This run uses the IHP SG13G2 PDK with a modified .lib file. The gates' delay, capacitance and power values were changed, so the results differ from those of the original IHP SG13G2. The other PDK files (.lef, .gds, wire RC) are unchanged.

### src/rtl/mult_ctrl_pkg.sv
// Shared constants for the sequential-multiplier scheduler: FSM state codes,
// the default operand width and the two-way round-robin pick.
package mult_ctrl_pkg;

  localparam int MULT_W = 6;

  localparam logic [1:0] S_IDLE = 2'd0;
  localparam logic [1:0] S_LOAD = 2'd1;
  localparam logic [1:0] S_RUN  = 2'd2;
  localparam logic [1:0] S_DONE = 2'd3;

  // A lone requester always wins; on a tie the pointer holder wins.
  function automatic logic [1:0] rr_pick(input logic [1:0] req, input logic ptr);
    logic [1:0] grant;
    case (req)
      2'b01:   grant = 2'b01;
      2'b10:   grant = 2'b10;
      2'b11:   grant = ptr ? 2'b10 : 2'b01;
      default: grant = 2'b00;
    endcase
    return grant;
  endfunction

endpackage

### src/rtl/rr_arb2.sv
// Two-way round-robin arbiter. Purely combinational; the pointer is owned by
// the caller, and no grant is issued unless update is asserted.
module rr_arb2
  import mult_ctrl_pkg::*;
(
  input  logic [1:0] i_req,
  input  logic       i_ptr,
  input  logic       i_update,
  output logic [1:0] o_grant
);

  // One-hot grant, or zero when not arbitrating
  always_comb begin
    o_grant = 2'b00;
    if (i_update) begin
      o_grant = rr_pick(i_req, i_ptr);
    end else begin
      o_grant = 2'b00;
    end
  end

endmodule

### src/rtl/seq_mult_sched.sv
// Schedules one shared right-shift multiplier between two requesters:
// arbitrate, load, iterate WIDTH cycles, capture, then pulse done to the owner.
module seq_mult_sched
  import mult_ctrl_pkg::*;
#(
  parameter int WIDTH = MULT_W
) (
  input  logic                 clk,
  input  logic                 rst,
  input  logic                 req0,
  input  logic                 req1,
  input  logic [WIDTH-1:0]     a0,
  input  logic [WIDTH-1:0]     a1,
  input  logic [WIDTH-1:0]     b0,
  input  logic [WIDTH-1:0]     b1,
  output logic                 gnt0,
  output logic                 gnt1,
  output logic                 done0,
  output logic                 done1,
  output logic [2*WIDTH-1:0]   result,
  output logic                 busy,
  output logic                 mul_load,
  output logic                 mul_hold,
  output logic [WIDTH-1:0]     mul_a,
  output logic [WIDTH-1:0]     mul_b,
  input  logic [2*WIDTH-1:0]   mul_product
);

  localparam int              CNT_W    = (WIDTH > 1) ? $clog2(WIDTH) : 1;
  localparam logic [CNT_W-1:0] CNT_LAST = CNT_W'(WIDTH - 1);

  logic [1:0]           r_state;
  logic [1:0]           w_next_state;
  logic [CNT_W-1:0]     r_cnt;
  logic                 r_ptr;
  logic                 r_owner;
  logic [1:0]           r_gnt;
  logic [1:0]           r_done;
  logic [2*WIDTH-1:0]   r_result;
  logic [WIDTH-1:0]     r_mul_a;
  logic [WIDTH-1:0]     r_mul_b;
  logic [1:0]           w_grant;
  logic                 w_arb_update;
  logic                 w_mul_load;
  logic                 w_mul_hold;
  logic                 w_busy;

  // Arbitration only happens in IDLE, which includes the done-pulse cycle
  assign w_arb_update = (r_state == S_IDLE);

  rr_arb2 u_arb (
    .i_req    ({req1, req0}),
    .i_ptr    (r_ptr),
    .i_update (w_arb_update),
    .o_grant  (w_grant)
  );

  // FSM state register
  always_ff @(posedge clk or posedge rst) begin
    if (rst) begin
      r_state <= S_IDLE;
    end else begin
      r_state <= w_next_state;
    end
  end

  // FSM next-state logic
  always_comb begin
    w_next_state = r_state;
    case (r_state)
      S_IDLE: begin
        if (w_grant != 2'b00) begin
          w_next_state = S_LOAD;
        end else begin
          w_next_state = S_IDLE;
        end
      end
      S_LOAD: w_next_state = S_RUN;
      S_RUN: begin
        if (r_cnt == CNT_LAST) begin
          w_next_state = S_DONE;
        end else begin
          w_next_state = S_RUN;
        end
      end
      S_DONE:  w_next_state = S_IDLE;
      default: w_next_state = S_IDLE;
    endcase
  end

  // FSM outputs: multiplier control and busy, decoded from the state register
  always_comb begin
    w_mul_load = 1'b0;
    w_mul_hold = 1'b1;
    w_busy     = 1'b1;
    case (r_state)
      S_IDLE: begin
        w_mul_load = 1'b0;
        w_mul_hold = 1'b1;
        w_busy     = 1'b0;
      end
      S_LOAD: begin
        w_mul_load = 1'b1;
        w_mul_hold = 1'b0;
        w_busy     = 1'b1;
      end
      S_RUN: begin
        w_mul_load = 1'b0;
        w_mul_hold = 1'b0;
        w_busy     = 1'b1;
      end
      S_DONE: begin
        w_mul_load = 1'b0;
        w_mul_hold = 1'b1;
        w_busy     = 1'b1;
      end
      default: begin
        w_mul_load = 1'b0;
        w_mul_hold = 1'b1;
        w_busy     = 1'b0;
      end
    endcase
  end

  // Job datapath: operand latch, iteration count, grant/done, result, pointer
  always_ff @(posedge clk or posedge rst) begin
    if (rst) begin
      r_cnt    <= {CNT_W{1'b0}};
      r_ptr    <= 1'b0;
      r_owner  <= 1'b0;
      r_gnt    <= 2'b00;
      r_done   <= 2'b00;
      r_result <= {(2*WIDTH){1'b0}};
      r_mul_a  <= {WIDTH{1'b0}};
      r_mul_b  <= {WIDTH{1'b0}};
    end else begin
      r_done <= 2'b00;
      case (r_state)
        S_IDLE: begin
          if (w_grant != 2'b00) begin
            r_gnt   <= w_grant;
            r_owner <= w_grant[1];
            r_mul_a <= w_grant[1] ? a1 : a0;
            r_mul_b <= w_grant[1] ? b1 : b0;
          end else begin
            r_gnt <= 2'b00;
          end
        end
        S_LOAD: begin
          r_cnt <= {CNT_W{1'b0}};
        end
        S_RUN: begin
          r_cnt <= r_cnt + CNT_W'(1);
        end
        S_DONE: begin
          // The done pulse lands in the following IDLE cycle
          r_result <= mul_product;
          r_done   <= r_gnt;
          r_gnt    <= 2'b00;
          r_ptr    <= ~r_owner;
        end
        default: begin
          r_gnt <= 2'b00;
        end
      endcase
    end
  end

  assign gnt0     = r_gnt[0];
  assign gnt1     = r_gnt[1];
  assign done0    = r_done[0];
  assign done1    = r_done[1];
  assign result   = r_result;
  assign busy     = w_busy;
  assign mul_load = w_mul_load;
  assign mul_hold = w_mul_hold;
  assign mul_a    = r_mul_a;
  assign mul_b    = r_mul_b;

endmodule

### config.mk
export PLATFORM = ihp-sg13g2
export DESIGN_NAME = seq_mult_sched
export DESIGN_NICKNAME = d
export VERILOG_FILES = /design/src/rtl/mult_ctrl_pkg.sv /design/src/rtl/rr_arb2.sv /design/src/rtl/seq_mult_sched.sv
export SDC_FILE = /design/constraint.sdc
export NUM_CORES = 1
export LEC_CHECK = 0
export ABC_AREA = 1
export CORE_MARGIN = 20
export CORE_UTILIZATION = 45
export DETAILED_ROUTE_END_ITERATION = 8
export DONT_BUFFER_PORTS = 1
export GPL_ROUTABILITY_DRIVEN = 0
export LIB_FILES = /design/modified/sg13g2_stdcell_typ_1p20V_25C.lib
export MAX_ROUTING_LAYER = Metal4
export PLACE_DENSITY_LB_ADDON = 0.2
export SETUP_SLACK_MARGIN = 0.4
export SYNTH_ARGS = -nofsm -noshare
export SYNTH_HDL_FRONTEND = slang
export SYNTH_SLANG_ARGS = --single-unit
### constraint.sdc
create_clock -name clk -period 1.7 [get_ports clk]
set_input_delay 0.085 -clock clk [delete_from_list [all_inputs] [get_ports clk]]
set_output_delay 0.085 -clock clk [all_outputs]
set_load 0.01 [all_outputs]
### ihp-sg13g2_excerpts/config.mk
# Some lines of ihp-sg13g2/config.mk
# The design's config.mk overrides what is set with ?=.
export DONT_USE_CELLS += \
sg13g2_lgcp_1 \
sg13g2_sighold \
sg13g2_slgcp_1 \
sg13g2_dfrbp_2
export IO_PLACER_V ?= Metal2
export IO_PLACER_H ?= Metal3
export CORE_MARGIN ?= 17.5
export PLACE_DENSITY ?= 0.65
export MIN_ROUTING_LAYER    ?= Metal2
export MAX_ROUTING_LAYER    ?= Metal5
### ihp-sg13g2_excerpts/tech.lef
# Some lines of ihp-sg13g2/lef/sg13g2_tech.lef
LAYER Metal2
  TYPE ROUTING ;
  DIRECTION VERTICAL ;
  PITCH 0.48 ;
  WIDTH 0.20 ;
END Metal2
LAYER Metal3
  TYPE ROUTING ;
  DIRECTION HORIZONTAL ;
  PITCH 0.42 ;
  WIDTH 0.20 ;
END Metal3
LAYER Metal4
  TYPE ROUTING ;
  DIRECTION VERTICAL ;
  PITCH 0.48 ;
  WIDTH 0.20 ;
END Metal4
LAYER Metal5
  TYPE ROUTING ;
  DIRECTION HORIZONTAL ;
  PITCH 0.42 ;
  WIDTH 0.20 ;
END Metal5
# Some lines of ihp-sg13g2/lef/sg13g2_stdcell.lef
SITE CoreSite
  CLASS CORE ;
  SIZE 0.48 BY 3.78 ;
END CoreSite
### ihp-sg13g2_excerpts/setRC.tcl
# Some lines of ihp-sg13g2/setRC.tcl
# kohm/um and pF/um, for estimates until the routed wires are extracted.
set_layer_rc -layer Metal2 -resistance 2.53519E-03 -capacitance 1.69121E-04
set_layer_rc -layer Metal3 -resistance 1.54329E-03 -capacitance 1.82832E-04
set_layer_rc -layer Metal4 -resistance 6.31424E-04 -capacitance 1.66454E-04
set_layer_rc -layer Metal5 -resistance 6.84051E-04 -capacitance 8.57431E-05
set_wire_rc -signal -resistance 2.07259E-03 -capacitance 1.73072E-04
set_wire_rc -clock -resistance 2.48603E-03 -capacitance 1.44812E-04
### ihp-sg13g2_excerpts/modified/cells.lib
/* modified .lib: these are not the original PDK's values */
/* Excerpt of the modified library that the flow read. It holds, for a selection of cell families,
   the type with the most instances after synthesis of run 1. Some cells of the worst setup path
   after synthesis of run 1 are included. Delay tables are given for some arcs of that path, cut to
   the rows and columns near its slews and loads. Further tables are examples, with their first few
   index points only. Everything else is left out. */
/* /design/modified/sg13g2_stdcell_typ_1p20V_25C.lib (modified) */
library (sg13g2_stdcell_typ_1p20V_25C) {
  delay_model : table_lookup;
  capacitive_load_unit (1,pf);
  leakage_power_unit : "1pW";
  time_unit : "1ns";
  voltage_unit : "1V";
  input_threshold_pct_fall : 50;
  input_threshold_pct_rise : 50;
  nom_voltage : 1.2;
  output_threshold_pct_fall : 50;
  output_threshold_pct_rise : 50;
  slew_lower_threshold_pct_fall : 20;
  slew_lower_threshold_pct_rise : 20;
  slew_upper_threshold_pct_fall : 80;
  slew_upper_threshold_pct_rise : 80;
  power_lut_template (POWER_7x7ds1) {
    variable_1 : input_transition_time;
    variable_2 : total_output_net_capacitance;
  }
  lu_table_template (TIMING_DELAY_7x7ds1) {
    variable_1 : input_net_transition;
    variable_2 : total_output_net_capacitance;
  }
  power_lut_template (passive_POWER_7x1ds1) {
    variable_1 : input_transition_time;
  }
  cell (sg13g2_buf_2) {
    area : 9.072;
    cell_leakage_power : 99.8498;
    pin (X) {
      direction : "output";
      function : "A";
    }
    pin (A) {
      direction : "input";
      capacitance : 0.00298596;
      rise_capacitance : 0.00303582;
      fall_capacitance : 0.00293609;
    }
  }
  cell (sg13g2_buf_4) {
    area : 14.5152;
    pin (X) {
      direction : "output";
      function : "A";
      timing () {
        related_pin : "A";
        timing_sense : positive_unate;
        timing_type : combinational;
        cell_rise (TIMING_DELAY_7x7ds1) {
          index_1 ("0.0186, 0.0966");
          index_2 ("0.001, 0.0936");
          values ( \
            "0.0411004, 0.0849538", \
            "0.065286, 0.109825" \
          );
        }
      }
    }
    pin (A) {
      direction : "input";
      capacitance : 0.00422045;
      rise_capacitance : 0.00439949;
      fall_capacitance : 0.00404143;
    }
  }
  cell (sg13g2_dfrbpq_1) {
    area : 48.9888;
    cell_leakage_power : 449.254;
    pin (Q) {
      direction : "output";
      function : "IQ";
      timing () {
        related_pin : "CLK";
        timing_sense : non_unate;
        timing_type : rising_edge;
        cell_rise (TIMING_DELAY_7x7ds1) {
          index_1 ("0.0186, 0.0966");
          index_2 ("0.001, 0.0234, 0.039");
          values ( \
            "0.129739, 0.183891, 0.219844", \
            "0.160923, 0.215553, 0.251601" \
          );
        }
      }
    }
    pin (CLK) {
      direction : "input";
      capacitance : 0.00354519;
      rise_capacitance : 0.00380077;
      fall_capacitance : 0.00324701;
      internal_power () {
        rise_power (passive_POWER_7x1ds1) {
          index_1 ("0.0186, 0.0966");
          values ( \
            "0.0124829, 0.0120464" \
          );
        }
      }
    }
    pin (D) {
      direction : "input";
      capacitance : 0.00181711;
      rise_capacitance : 0.0018042;
      fall_capacitance : 0.00183004;
    }
    pin (RESET_B) {
      direction : "input";
      capacitance : 0.00651092;
      rise_capacitance : 0.00652364;
      fall_capacitance : 0.00650033;
    }
    ff (IQ,IQN) {
      clear : "RESET_B'";
      clocked_on : "CLK";
      next_state : "D";
    }
  }
  cell (sg13g2_inv_1) {
    area : 5.4432;
    cell_leakage_power : 47.2524;
    pin (Y) {
      direction : "output";
      function : "!(A)";
    }
    pin (A) {
      direction : "input";
      capacitance : 0.00309685;
      rise_capacitance : 0.00315274;
      fall_capacitance : 0.00304097;
    }
  }
  cell (sg13g2_inv_2) {
    area : 7.2576;
    pin (Y) {
      direction : "output";
      function : "!(A)";
      timing () {
        related_pin : "A";
        timing_sense : negative_unate;
        timing_type : combinational;
        cell_fall (TIMING_DELAY_7x7ds1) {
          index_1 ("0.0186, 0.0966");
          index_2 ("0.001, 0.0468");
          values ( \
            "0.00951654, 0.0394168", \
            "0.01882, 0.064487" \
          );
        }
      }
    }
    pin (A) {
      direction : "input";
      capacitance : 0.00612887;
      rise_capacitance : 0.00623851;
      fall_capacitance : 0.00601922;
    }
  }
  cell (sg13g2_mux2_1) {
    area : 18.144;
    cell_leakage_power : 145.34;
    pin (X) {
      direction : "output";
      function : "(!S*A0)+(S*A1)";
      timing () {
        related_pin : "A0";
        timing_sense : positive_unate;
        timing_type : combinational;
        cell_rise (TIMING_DELAY_7x7ds1) {
          index_1 ("0.0186, 0.0966, 0.174");
          index_2 ("0.001, 0.0234, 0.039");
          values ( \
            "0.0668757, 0.126655, 0.16423", \
            "0.0969375, 0.156998, 0.194655", \
            "0.117394, 0.178211, 0.215989" \
          );
        }
      }
      internal_power () {
        related_pin : "S";
        rise_power (POWER_7x7ds1) {
          index_1 ("0.0186, 0.0966");
          index_2 ("0.001, 0.0234, 0.039");
          values ( \
            "0.0130705, 0.0136186, 0.0136582", \
            "0.012939, 0.0134593, 0.0135434" \
          );
        }
      }
    }
    pin (A0) {
      direction : "input";
      capacitance : 0.00236347;
      rise_capacitance : 0.00239956;
      fall_capacitance : 0.00232737;
    }
    pin (A1) {
      direction : "input";
      capacitance : 0.00245192;
      rise_capacitance : 0.00248787;
      fall_capacitance : 0.00241597;
    }
    pin (S) {
      direction : "input";
      capacitance : 0.00429276;
      rise_capacitance : 0.0043321;
      fall_capacitance : 0.00425343;
    }
  }
  cell (sg13g2_nand2_1) {
    area : 7.2576;
    cell_leakage_power : 64.184;
    pin (Y) {
      direction : "output";
      function : "!(A*B)";
      internal_power () {
        related_pin : "B";
        rise_power (POWER_7x7ds1) {
          index_1 ("0.0186, 0.0966");
          index_2 ("0.001, 0.0234");
          values ( \
            "0.00151534, 0.00162995", \
            "0.00139683, 0.0015242" \
          );
        }
      }
    }
    pin (A) {
      direction : "input";
      capacitance : 0.0032611;
      rise_capacitance : 0.00330823;
      fall_capacitance : 0.00321397;
    }
    pin (B) {
      direction : "input";
      capacitance : 0.00336528;
      rise_capacitance : 0.00349851;
      fall_capacitance : 0.00323203;
    }
  }
  cell (sg13g2_nand2_2) {
    area : 10.8864;
    pin (Y) {
      direction : "output";
      function : "!(A*B)";
      timing () {
        related_pin : "B";
        timing_sense : negative_unate;
        timing_type : combinational;
        cell_rise (TIMING_DELAY_7x7ds1) {
          index_1 ("0.0186, 0.0966");
          index_2 ("0.001, 0.0468, 0.078");
          values ( \
            "0.0130447, 0.0478721, 0.0709055", \
            "0.0258495, 0.0707571, 0.0944937" \
          );
        }
      }
    }
    pin (A) {
      direction : "input";
      capacitance : 0.00631853;
      rise_capacitance : 0.00642317;
      fall_capacitance : 0.0062139;
    }
    pin (B) {
      direction : "input";
      capacitance : 0.00645584;
      rise_capacitance : 0.00672611;
      fall_capacitance : 0.00618556;
    }
  }
  cell (sg13g2_o21ai_1) {
    area : 9.072;
    cell_leakage_power : 113.976;
    pin (Y) {
      direction : "output";
      function : "!((A1+A2)*B1)";
      timing () {
        related_pin : "A1";
        timing_sense : negative_unate;
        timing_type : combinational;
        cell_rise (TIMING_DELAY_7x7ds1) {
          index_1 ("0.0186, 0.0966");
          index_2 ("0.001, 0.0234, 0.039");
          values ( \
            "0.0501311, 0.16772, 0.248238", \
            "0.0715112, 0.192024, 0.272754" \
          );
        }
      }
    }
    pin (A1) {
      direction : "input";
      capacitance : 0.00320297;
      rise_capacitance : 0.00329097;
      fall_capacitance : 0.00311497;
    }
    pin (A2) {
      direction : "input";
      capacitance : 0.00317357;
      rise_capacitance : 0.00335116;
      fall_capacitance : 0.00299598;
    }
    pin (B1) {
      direction : "input";
      capacitance : 0.00304915;
      rise_capacitance : 0.00313464;
      fall_capacitance : 0.00296366;
    }
  }
}
Results with the modified .lib:
; Yosys cells after proc, flatten, opt, wreduce, memory -nomap -nowiden
; Cells that the tools add are included.
[classes]
order_cmp = 0
muxes = 15
multipliers = 0
n_addsub = 1
n_reduce_logical = 9
n_bitwise = 1
eq_ne = 7
n_div = 0
shifts = 0
[op_table]
columns = cell, count
row1 = 2-to-1 mux 6 bit, 2
row2 = equality test 2 bit (second input constant), 4
row3 = 2-to-1 mux 2 bit, 4
row4 = one-hot mux 2 bit (4 select lines), 1
row5 = one-hot mux 1 bit (2 select lines), 3
row6 = one-hot mux 2 bit (3 select lines), 1
row7 = one-hot mux 3 bit (2 select lines), 1
row8 = nonzero test 2 bit, 3
row9 = OR reduction 3 bit, 2
row10 = equality test 2 x 1 -> 1 bit (second input constant), 2
row11 = one-hot mux 2 bit (2 select lines), 1
row12 = OR reduction 2 bit, 2
row13 = adder 3 x 1 -> 3 bit (second input constant), 1
row14 = equality test 3 bit (second input constant), 1
row15 = zero test 2 bit, 1
row16 = 2-to-1 mux 1 bit, 2
row17 = AND reduction 2 bit, 1
row18 = NOT 1 bit, 1
[word_totals]
n_memories = 0
latch_bits = 0
ram_bits = 0
mem_bits_ro = 0
reg_bits = 35
word_cells = 42

; Depth between registers and ports, before layout
; Gate-level depths: netlist of run 1.
[depth]
depth_word = 6
depth_mapped = 10
ltp_nobuf = 8

; Hierarchy
; From an unflattened synthesis of run 1, not the netlist that was laid out.
[hier_totals]
hier_cells = 211
hier_area_um2 = 3140.7
[by_module_without_submodules]
columns = mod, n_inst, area_per_inst_um2, cells_per_inst
row1 = seq_mult_sched, 1, 3059.1, 200
row2 = rr_arb2, 1, 81.6, 11

; Worst setup path after synthesis of run 1
; Ideal clock, no wire load.
[synth_path]
path_type = flip-flop to flip-flop
start = register r_state[0]
end = register r_mul_a[0] (netlist: mul_a[0])
t_arrival_ns = 0.462
required_time_ns = 1.607
path_buffers = 2
setup_ns = 0.093
path_slack_ns = 1.145
path_stages_with_launch = 11
path_cell_list = dfrbpq_1 > inv_4 > nand2_2 > inv_2 > nand3_1 > buf_4 > nand2_2 > inv_4 > buf_16 > nand2_2 > nand2_2
[synth_between]
elab_chain_len = 4
elab_cells_between_ends = 5
classes_between = mux (2) / reduce/logical (3)
[synth_rtl]
columns = element, line
row1 = start: declaration, seq_mult_sched.sv:32  ; logic [1:0] r_state;
row2 = start signal: assignment, seq_mult_sched.sv:63  ; r_state <= w_next_state;
row3 = zero test 2 bit *, "seq_mult_sched.sv:49, seq_mult_sched.sv:138"
row4 = 2-to-1 mux 2 bit, rr_arb2.sv:15  ; if (i_update) begin
row5 = nonzero test 2 bit, seq_mult_sched.sv:140  ; if (w_grant != 2'b00) begin
row6 = AND reduction 2 bit (no source line), --
row7 = end signal: assignment, seq_mult_sched.sv:134  ; r_mul_a <= {WIDTH{1'b0}};
row8 = end signal: assignment, seq_mult_sched.sv:143  ; r_mul_a <= w_grant[1] ? a1 : a0;
row9 = end: declaration, seq_mult_sched.sv:40  ; logic [WIDTH-1:0] r_mul_a;
; Every way passes the cells marked *; elsewhere a longest branch is shown, timed or not.
; A chain may end at the register's enable or synchronous reset.

; Worst setup path in the final report of run 1
[layout_path]
start = register r_state[0]
end = register r_mul_a[3] (netlist: mul_a[3])
; The elaborated chain is that of the path after synthesis.

; The excerpt's cells in the synthesized netlist of run 1
[synth_cells_by_type]
columns = cell, count, total_area_um2
row1 = nand2_1, 56, 406.4
row2 = dfrbpq_1, 35, 1714.6
row3 = nand2_2, 21, 228.6
row4 = mux2_1, 12, 217.7
row5 = inv_1, 12, 65.3
row6 = o21ai_1, 6, 54.4
row7 = buf_2, 3, 27.2
row8 = buf_4, 2, 29.0
row9 = inv_2, 2, 14.5
row10 = other types (5), 22, 254.0
row11 = total, 171, 3011.9

; Cell delays on the worst setup path before layout of run 1
; Ideal clock, no wire load.
[synth_path_start]
path_type = flip-flop to flip-flop
launch_clock_arrival_ns = 0.0000
[synth_path_arcs]
columns = cell, arc, edges, input_transition_ns, load_cap_pF, arc_delay_ns, out_arrival_ns
row1 = dfrbpq_1, CLK to Q, rise to rise, 0.0000, 0.0226, 0.1743, 0.1743
row2 = inv_4, A to Y, rise to fall, 0.0829, 0.0126, 0.0216, 0.1959
row3 = nand2_2, B to Y, fall to rise, 0.0146, 0.0162, 0.0238, 0.2198
row4 = inv_2, A to Y, rise to fall, 0.0240, 0.0158, 0.0202, 0.2399
row5 = nand3_1, A to Y, fall to rise, 0.0168, 0.0044, 0.0184, 0.2583
row6 = buf_4, A to X, rise to rise, 0.0206, 0.0244, 0.0528, 0.3111
row7 = nand2_2, B to Y, rise to fall, 0.0240, 0.0280, 0.0500, 0.3611
row8 = inv_4, A to Y, fall to rise, 0.0503, 0.0297, 0.0259, 0.3870
row9 = buf_16, A to X, rise to rise, 0.0235, 0.0609, 0.0407, 0.4277
row10 = nand2_2, A to Y, rise to fall, 0.0170, 0.0062, 0.0205, 0.4482
row11 = nand2_2, B to Y, fall to rise, 0.0188, 0.0018, 0.0137, 0.4619
[synth_path_end]
t_arrival_ns = 0.4619
required_time_ns = 1.6070
path_slack_ns = 1.1451

Results with the modified .lib:
==> metrics, run 1 <==
run status finished, final reports clean; Max Clk Rate 1.276 GHz; Reg2Reg Setup Slack 0.92 ns; overall routing resource usage 8.020%; CTS tree built; worst hold path cell count 4; TNS Setup 0 ns; Hold Crit Class in -> reg; Final Cycle Share 46.12%; DRT antenna net count 0; clock root cell buf_4; cell leakage power 160.6 nW; Port-buffer cells 0; register area share after synthesis 56.93%; final instance area 3170 um^2; number of global-route vias before repair 1151; synthesized flop and latch total 35; syn avg cell area 17.61 um^2; Sink Count 35; Max clock buf depth 2; top cells by count, synth nand2_1, dfrbpq_1, nand2_2; kind of cell adding the most delay to the critical path simple AND/OR/NAND/NOR gates; Overflow after GRT 0; PD cells 1089 nW/um^2; initial antenna violation count 0; Max Cap Viol 0; CTS H-tree depth 3; Clock Skews 0.001850 ns; Buf+Inv Stages, Crit Path 4; net count reported at finish 226; cells on worst reg2reg path 9; Site Rows 20; clock-pin slew on the worst setup and hold paths 0.03 ns; max-fanout violation count 0; hold_sp b0[0]; Yosys top cell by area dfrbpq_1; Starting Density 48.82%; crit-path max cell delay 0.18 ns; CTS resizes 0; Top FF cell, synth dfrbpq_1; DRC viols 0; storage element area 1715 um^2; Cells after DPL 175; area occupied by multi-input gates 1071 um^2; Yosys warnings 1; top cells by area, synth dfrbpq_1, nand2_1, nand2_2; tapcells inserted 0; Distinct cells, synth 14; insertion delay to the later sink of the worst-skew pair 0.12 ns; first-pass GRT wire length 8546 um; Crit-path slowest cell dfrbpq_1; share of layout cells above drive strength 1 20.63%; top cell type's share of synthesized area 56.93%; Die W 121.8 um; I/O Pins 71; core box area 6169 um^2; fin crit period 0.7840 ns; Reg2Reg Capture Point mul_a[3]; TritonCTS buffer count 9; RSZ-0062 raised after global routing no; Area after DPL 2967 um^2; # setup viols final 0; cts-stage hold buffer count 0; Layout Cells excl Fill 189; Mapped Area 3012 um^2; critical path startpoint category flop; launch point of the worst reg-to-reg path r_state[0]; FILL cells 352; Hold Path End mul_b[0]; Iter 0 DRT Violations 71; syn_nets 211; CP Capture Type flop; drt first pass iters 4; Synth Instances 171; CP Max Fanout 8; pin count of the biggest net entering global routing 9; Setup Crit Path Kind reg -> reg; Final Hold Slack 0.06200 ns; via count 1160; Routed WL 5972 um; DP Wirelength 4963 um; worst-margin pin slew 0.1619 ns; setup bufs post-CTS 0; count leader, synth nand2_1; ant diodes 0; routed vias/inst 6.138; worst path required time 1.73 ns; WL/cell 31.60 um; max-slew violations 0; area growth from synthesis to layout 5.241%; Pwr Total 3.452 mW; CP cell instances inv_4 -> nand2_2 -> inv_2 -> nand3_1 -> nand2_2 -> inv_4 -> buf_1 -> nand2_1 -> nand2_1; die area 14840 um^2; WP data arrival 0.81 ns; Final Hold Fails 0; Die H 121.8 um; VDD IR-drop max 11740 uV; Worst slew margin 93.54%
## area by class of cell
type	count	area share [%]
Sequential cell	35	54.09
Multi-Input combinational cell	113	33.77
Clock buffer	14	6.411
Inverter	16	3.205
Timing Repair Buffer	11	2.519
## state kept, by name, indices dropped and copies added, names as in the netlist
| register | count |
|---|---|
| mul_a | 6 |
| mul_b | 6 |
| r_cnt | 3 |
| r_done | 2 |
| r_gnt | 2 |
| r_owner | 1 |
| r_ptr | 1 |
| r_state | 2 |
| result | 12 |
## worst min-delay path, stage by stage
cell and delay (ns):
nand2_1 0.02, nand2_1 0.02, nand2_1 0.02, nand2_2 0.02
## metrics by stage
step | utilization, % | setup WS, ns
2_1_floorplan | - | 1.037
3_3_place_gp | 48.09 | 0.9623
3_5_place_dp | 48.09 | 0.9157
4_1_cts | 51.38 | 0.9097
5_1_grt | 51.38 | 0.8487
6_report | 51.38 | 0.9160
## cell families (layout without fill, tap and decap cells)
group	after synthesis	count (layout)	synth area share, %
flip-flops	35	35	56.93
AO/OA/AOI/OAI	6	6	1.807
multiplexers	12	12	7.229
buffers and inverters	23	41	7.530
AND/OR/NAND/NOR	95	95	26.51
## cells in the final DEF, fill, tap and decap left out
cell and count:
mux2_1 12, buf_4 14, nand2b_1 1, inv_2 2, nand2_2 21, buf_1 11, inv_1 12, nand2_1 56
inv_4 2, nand3_1 17, o21ai_1 6, dfrbpq_1 35
## how the worst max path moves through the flow
stage | depth (start not counted) | from | to
2_1_floorplan | 1 | rst | mul_a[0]
3_3_place_gp | 9 | r_state[0] | mul_a[3]
3_5_place_dp | 9 | r_state[1] | mul_a[3]
4_1_cts | 9 | r_state[1] | mul_a[3]
5_1_grt | 9 | r_state[1] | mul_a[4]
6_report | 9 | r_state[0] | mul_a[3]
## where the power goes
group          internal, mW  switching [mW]  total [mW]
combinational         0.307           0.416       0.723
clock                 0.388           0.224       0.613
sequential             1.86           0.255        2.12
## metal layers
| layer | up-vias | wire, um | track usage (%) |
|---|---|---|---|
| Metal5 | - | 0 | - |
| Metal4 | 0 | 93 | 0 |
| Metal3 | 26 | 2760 | 9.312 |
| Metal2 | 530 | 3118 | 14.35 |
| Metal1 | 604 | - | - |
Note: power is estimated with default switching activity, not from simulation.
==> run 2, diff against run 1 <==
==> constraint.sdc (replaced) <==
create_clock -name clk -period 0.8 [get_ports clk]
set_input_delay 0.04 -clock clk [delete_from_list [all_inputs] [get_ports clk]]
set_output_delay 0.04 -clock clk [all_outputs]
set_load 0.01 [all_outputs]
Results with the modified .lib:
==> metrics, run 2 (synthesized netlist as in run 1, its figures left out) <==
Cells after DPL 178; fin util 62.15%; Hold Crit Class in -> reg; VDD IR-drop max 12490 uV; pin count of the biggest net entering global routing 9; DRC viols 0; sw frac 26.36%; Final Hold Slack 0.008927 ns; max-slew violations 0; clock power share 15.3%; max reg flops 12; RSZ-0062 raised after global routing yes; DRT antenna net count 0; WP data arrival 0.63 ns; Routed WL 6466 um; Die H 121.8 um; most common cell after layout, fill and taps aside nand2_2; PD cells 2171 nW/um^2; crit-path max cell delay 0.16 ns; most used cell, CP nand2_2; CTS H-tree depth 3; share of layout cells above drive strength 1 46.22%; final instance area 3834 um^2; TritonCTS buffer count 9; worst hold path cell count 4; cells on worst reg2reg path 10; Sink Count 35; run status finished, final reports clean; CP Max Fanout 4; Max Clk Rate 1.678 GHz; worst-margin pin slew 0.1638 ns; sw power 2.194 mW; clock-pin slew on the worst setup and hold paths 0.03 ns; setup ws final 0.2040 ns; max-fanout violation count 0; I/O Pins 71; clock root cell buf_4; DP Wirelength 4770 um; tapcells inserted 0; net count reported at finish 262; Site Rows 20; Crit-path slowest cell dfrbpq_2; Max Cap Viol 0; Clock Skews 0.002202 ns; Starting Density 48.82%; Pwr Total 8.323 mW; TNS Setup 0 ns; cell leakage power 133.0 nW; worst path required time 0.84 ns; fin crit period 0.5960 ns; area growth from synthesis to layout 27.29%; routed vias/inst 5.604; insertion delay to the later sink of the worst-skew pair 0.13 ns; number of global-route vias before repair 1328; CP Capture Type flop; initial antenna violation count 0; first-pass GRT wire length 9244 um; core box area 6169 um^2; Layout Cells excl Fill 225; overall routing resource usage 8.570%; Setup Crit Path Kind reg -> reg; drt first pass iters 4; Die W 121.8 um; sequential share of power 54.0%; CTS tree built; Area after DPL 3016 um^2; die area 14840 um^2; Max clock buf depth 2; Worst slew margin 93.47%; ant diodes 0; CP cell instances inv_4 -> nand2_2 -> inv_4 -> nand3_1 -> buf_2 -> buf_8 -> nand2_2 -> nand2_2 -> nand2_1 -> nand2_2; Port-buffer cells 0; logic gate share of total power 30.8%; Final Hold Fails 0; # setup viols final 0; most frequent cells in the layout nand2_2, dfrbpq_1, buf_1, nand2_1, nand3_1; Iter 0 DRT Violations 58; WL/cell 28.74 um; Final Cycle Share 74.50%; via count 1261; Place WS 0.1188 ns; critical path startpoint category flop; internal power 6.128 mW; Overflow after GRT 0
==> run 2: cell types whose count changed in the layout (fill, tap and decap cells not counted), sizes merged <==
cell,delta
dlygate4sd3,+6
inv,+1
buf,+29
==> run 2: timing repair <==
| action | in CTS | in global routing |
|---|---|---|
| setup buffers | 18 | 9 |
| hold buffers | 1 | 5 |
| gates resized for setup | 38 | 26 |
| endpoints found under the hold margin | 1 | 5 |
| pin swaps | 10 | 10 |
| endpoints found under the setup margin | 37 | 38 |
==> run 2: cell type report <==
class / instances / area [um^2]
Multi-Input combinational cell: 113 / 1208
Fill cell: 324 / 2335
Sequential cell: 35 / 1718
Timing Repair Buffer: 47 / 591.5
Clock buffer: 13 / 188.7
Clock inverter: 1 / 5.443
Inverter: 16 / 121.6
==> run 2: critical path, delay by kind of cell, from the launching register on <==
| family | cells | cell delay [ns] |
|---|---|---|
| and+or+nand+nor | 6 | 0.20 |
| DFF | 1 | 0.16 |
| buffers and inverters | 4 | 0.15 |
==> run 2: power by group through the flow <==
stage	Clock, mW	Sequential, mW	Combinational, mW
after global routing	1.39	4.59	2.77
final	1.27	4.49	2.56
after floorplan	0	4.38	1.54
after global placement	0	4.55	1.50
after detailed placement	0	4.56	1.57
after CTS	1.30	4.53	2.16
==> run 2: metal layers <==
metal	track usage, %	vias up	routed length (um)
Metal4	0	0	179
Metal5	-	-	0
Metal3	9.784	29	2793
Metal2	15.55	559	3493
Metal1	-	673	-
==> run 2: final timing paths <==
check,start,end,slack (ns)
min,a0[4],mul_a[4],0.009
max reg2reg,r_state[0],mul_a[1],0.20
min reg2reg,r_owner,r_owner,0.22
max,r_state[0],mul_a[1],0.20
max in group asynchronous,rst,result[6],0.49
min in group asynchronous,rst,mul_a[4],0.05
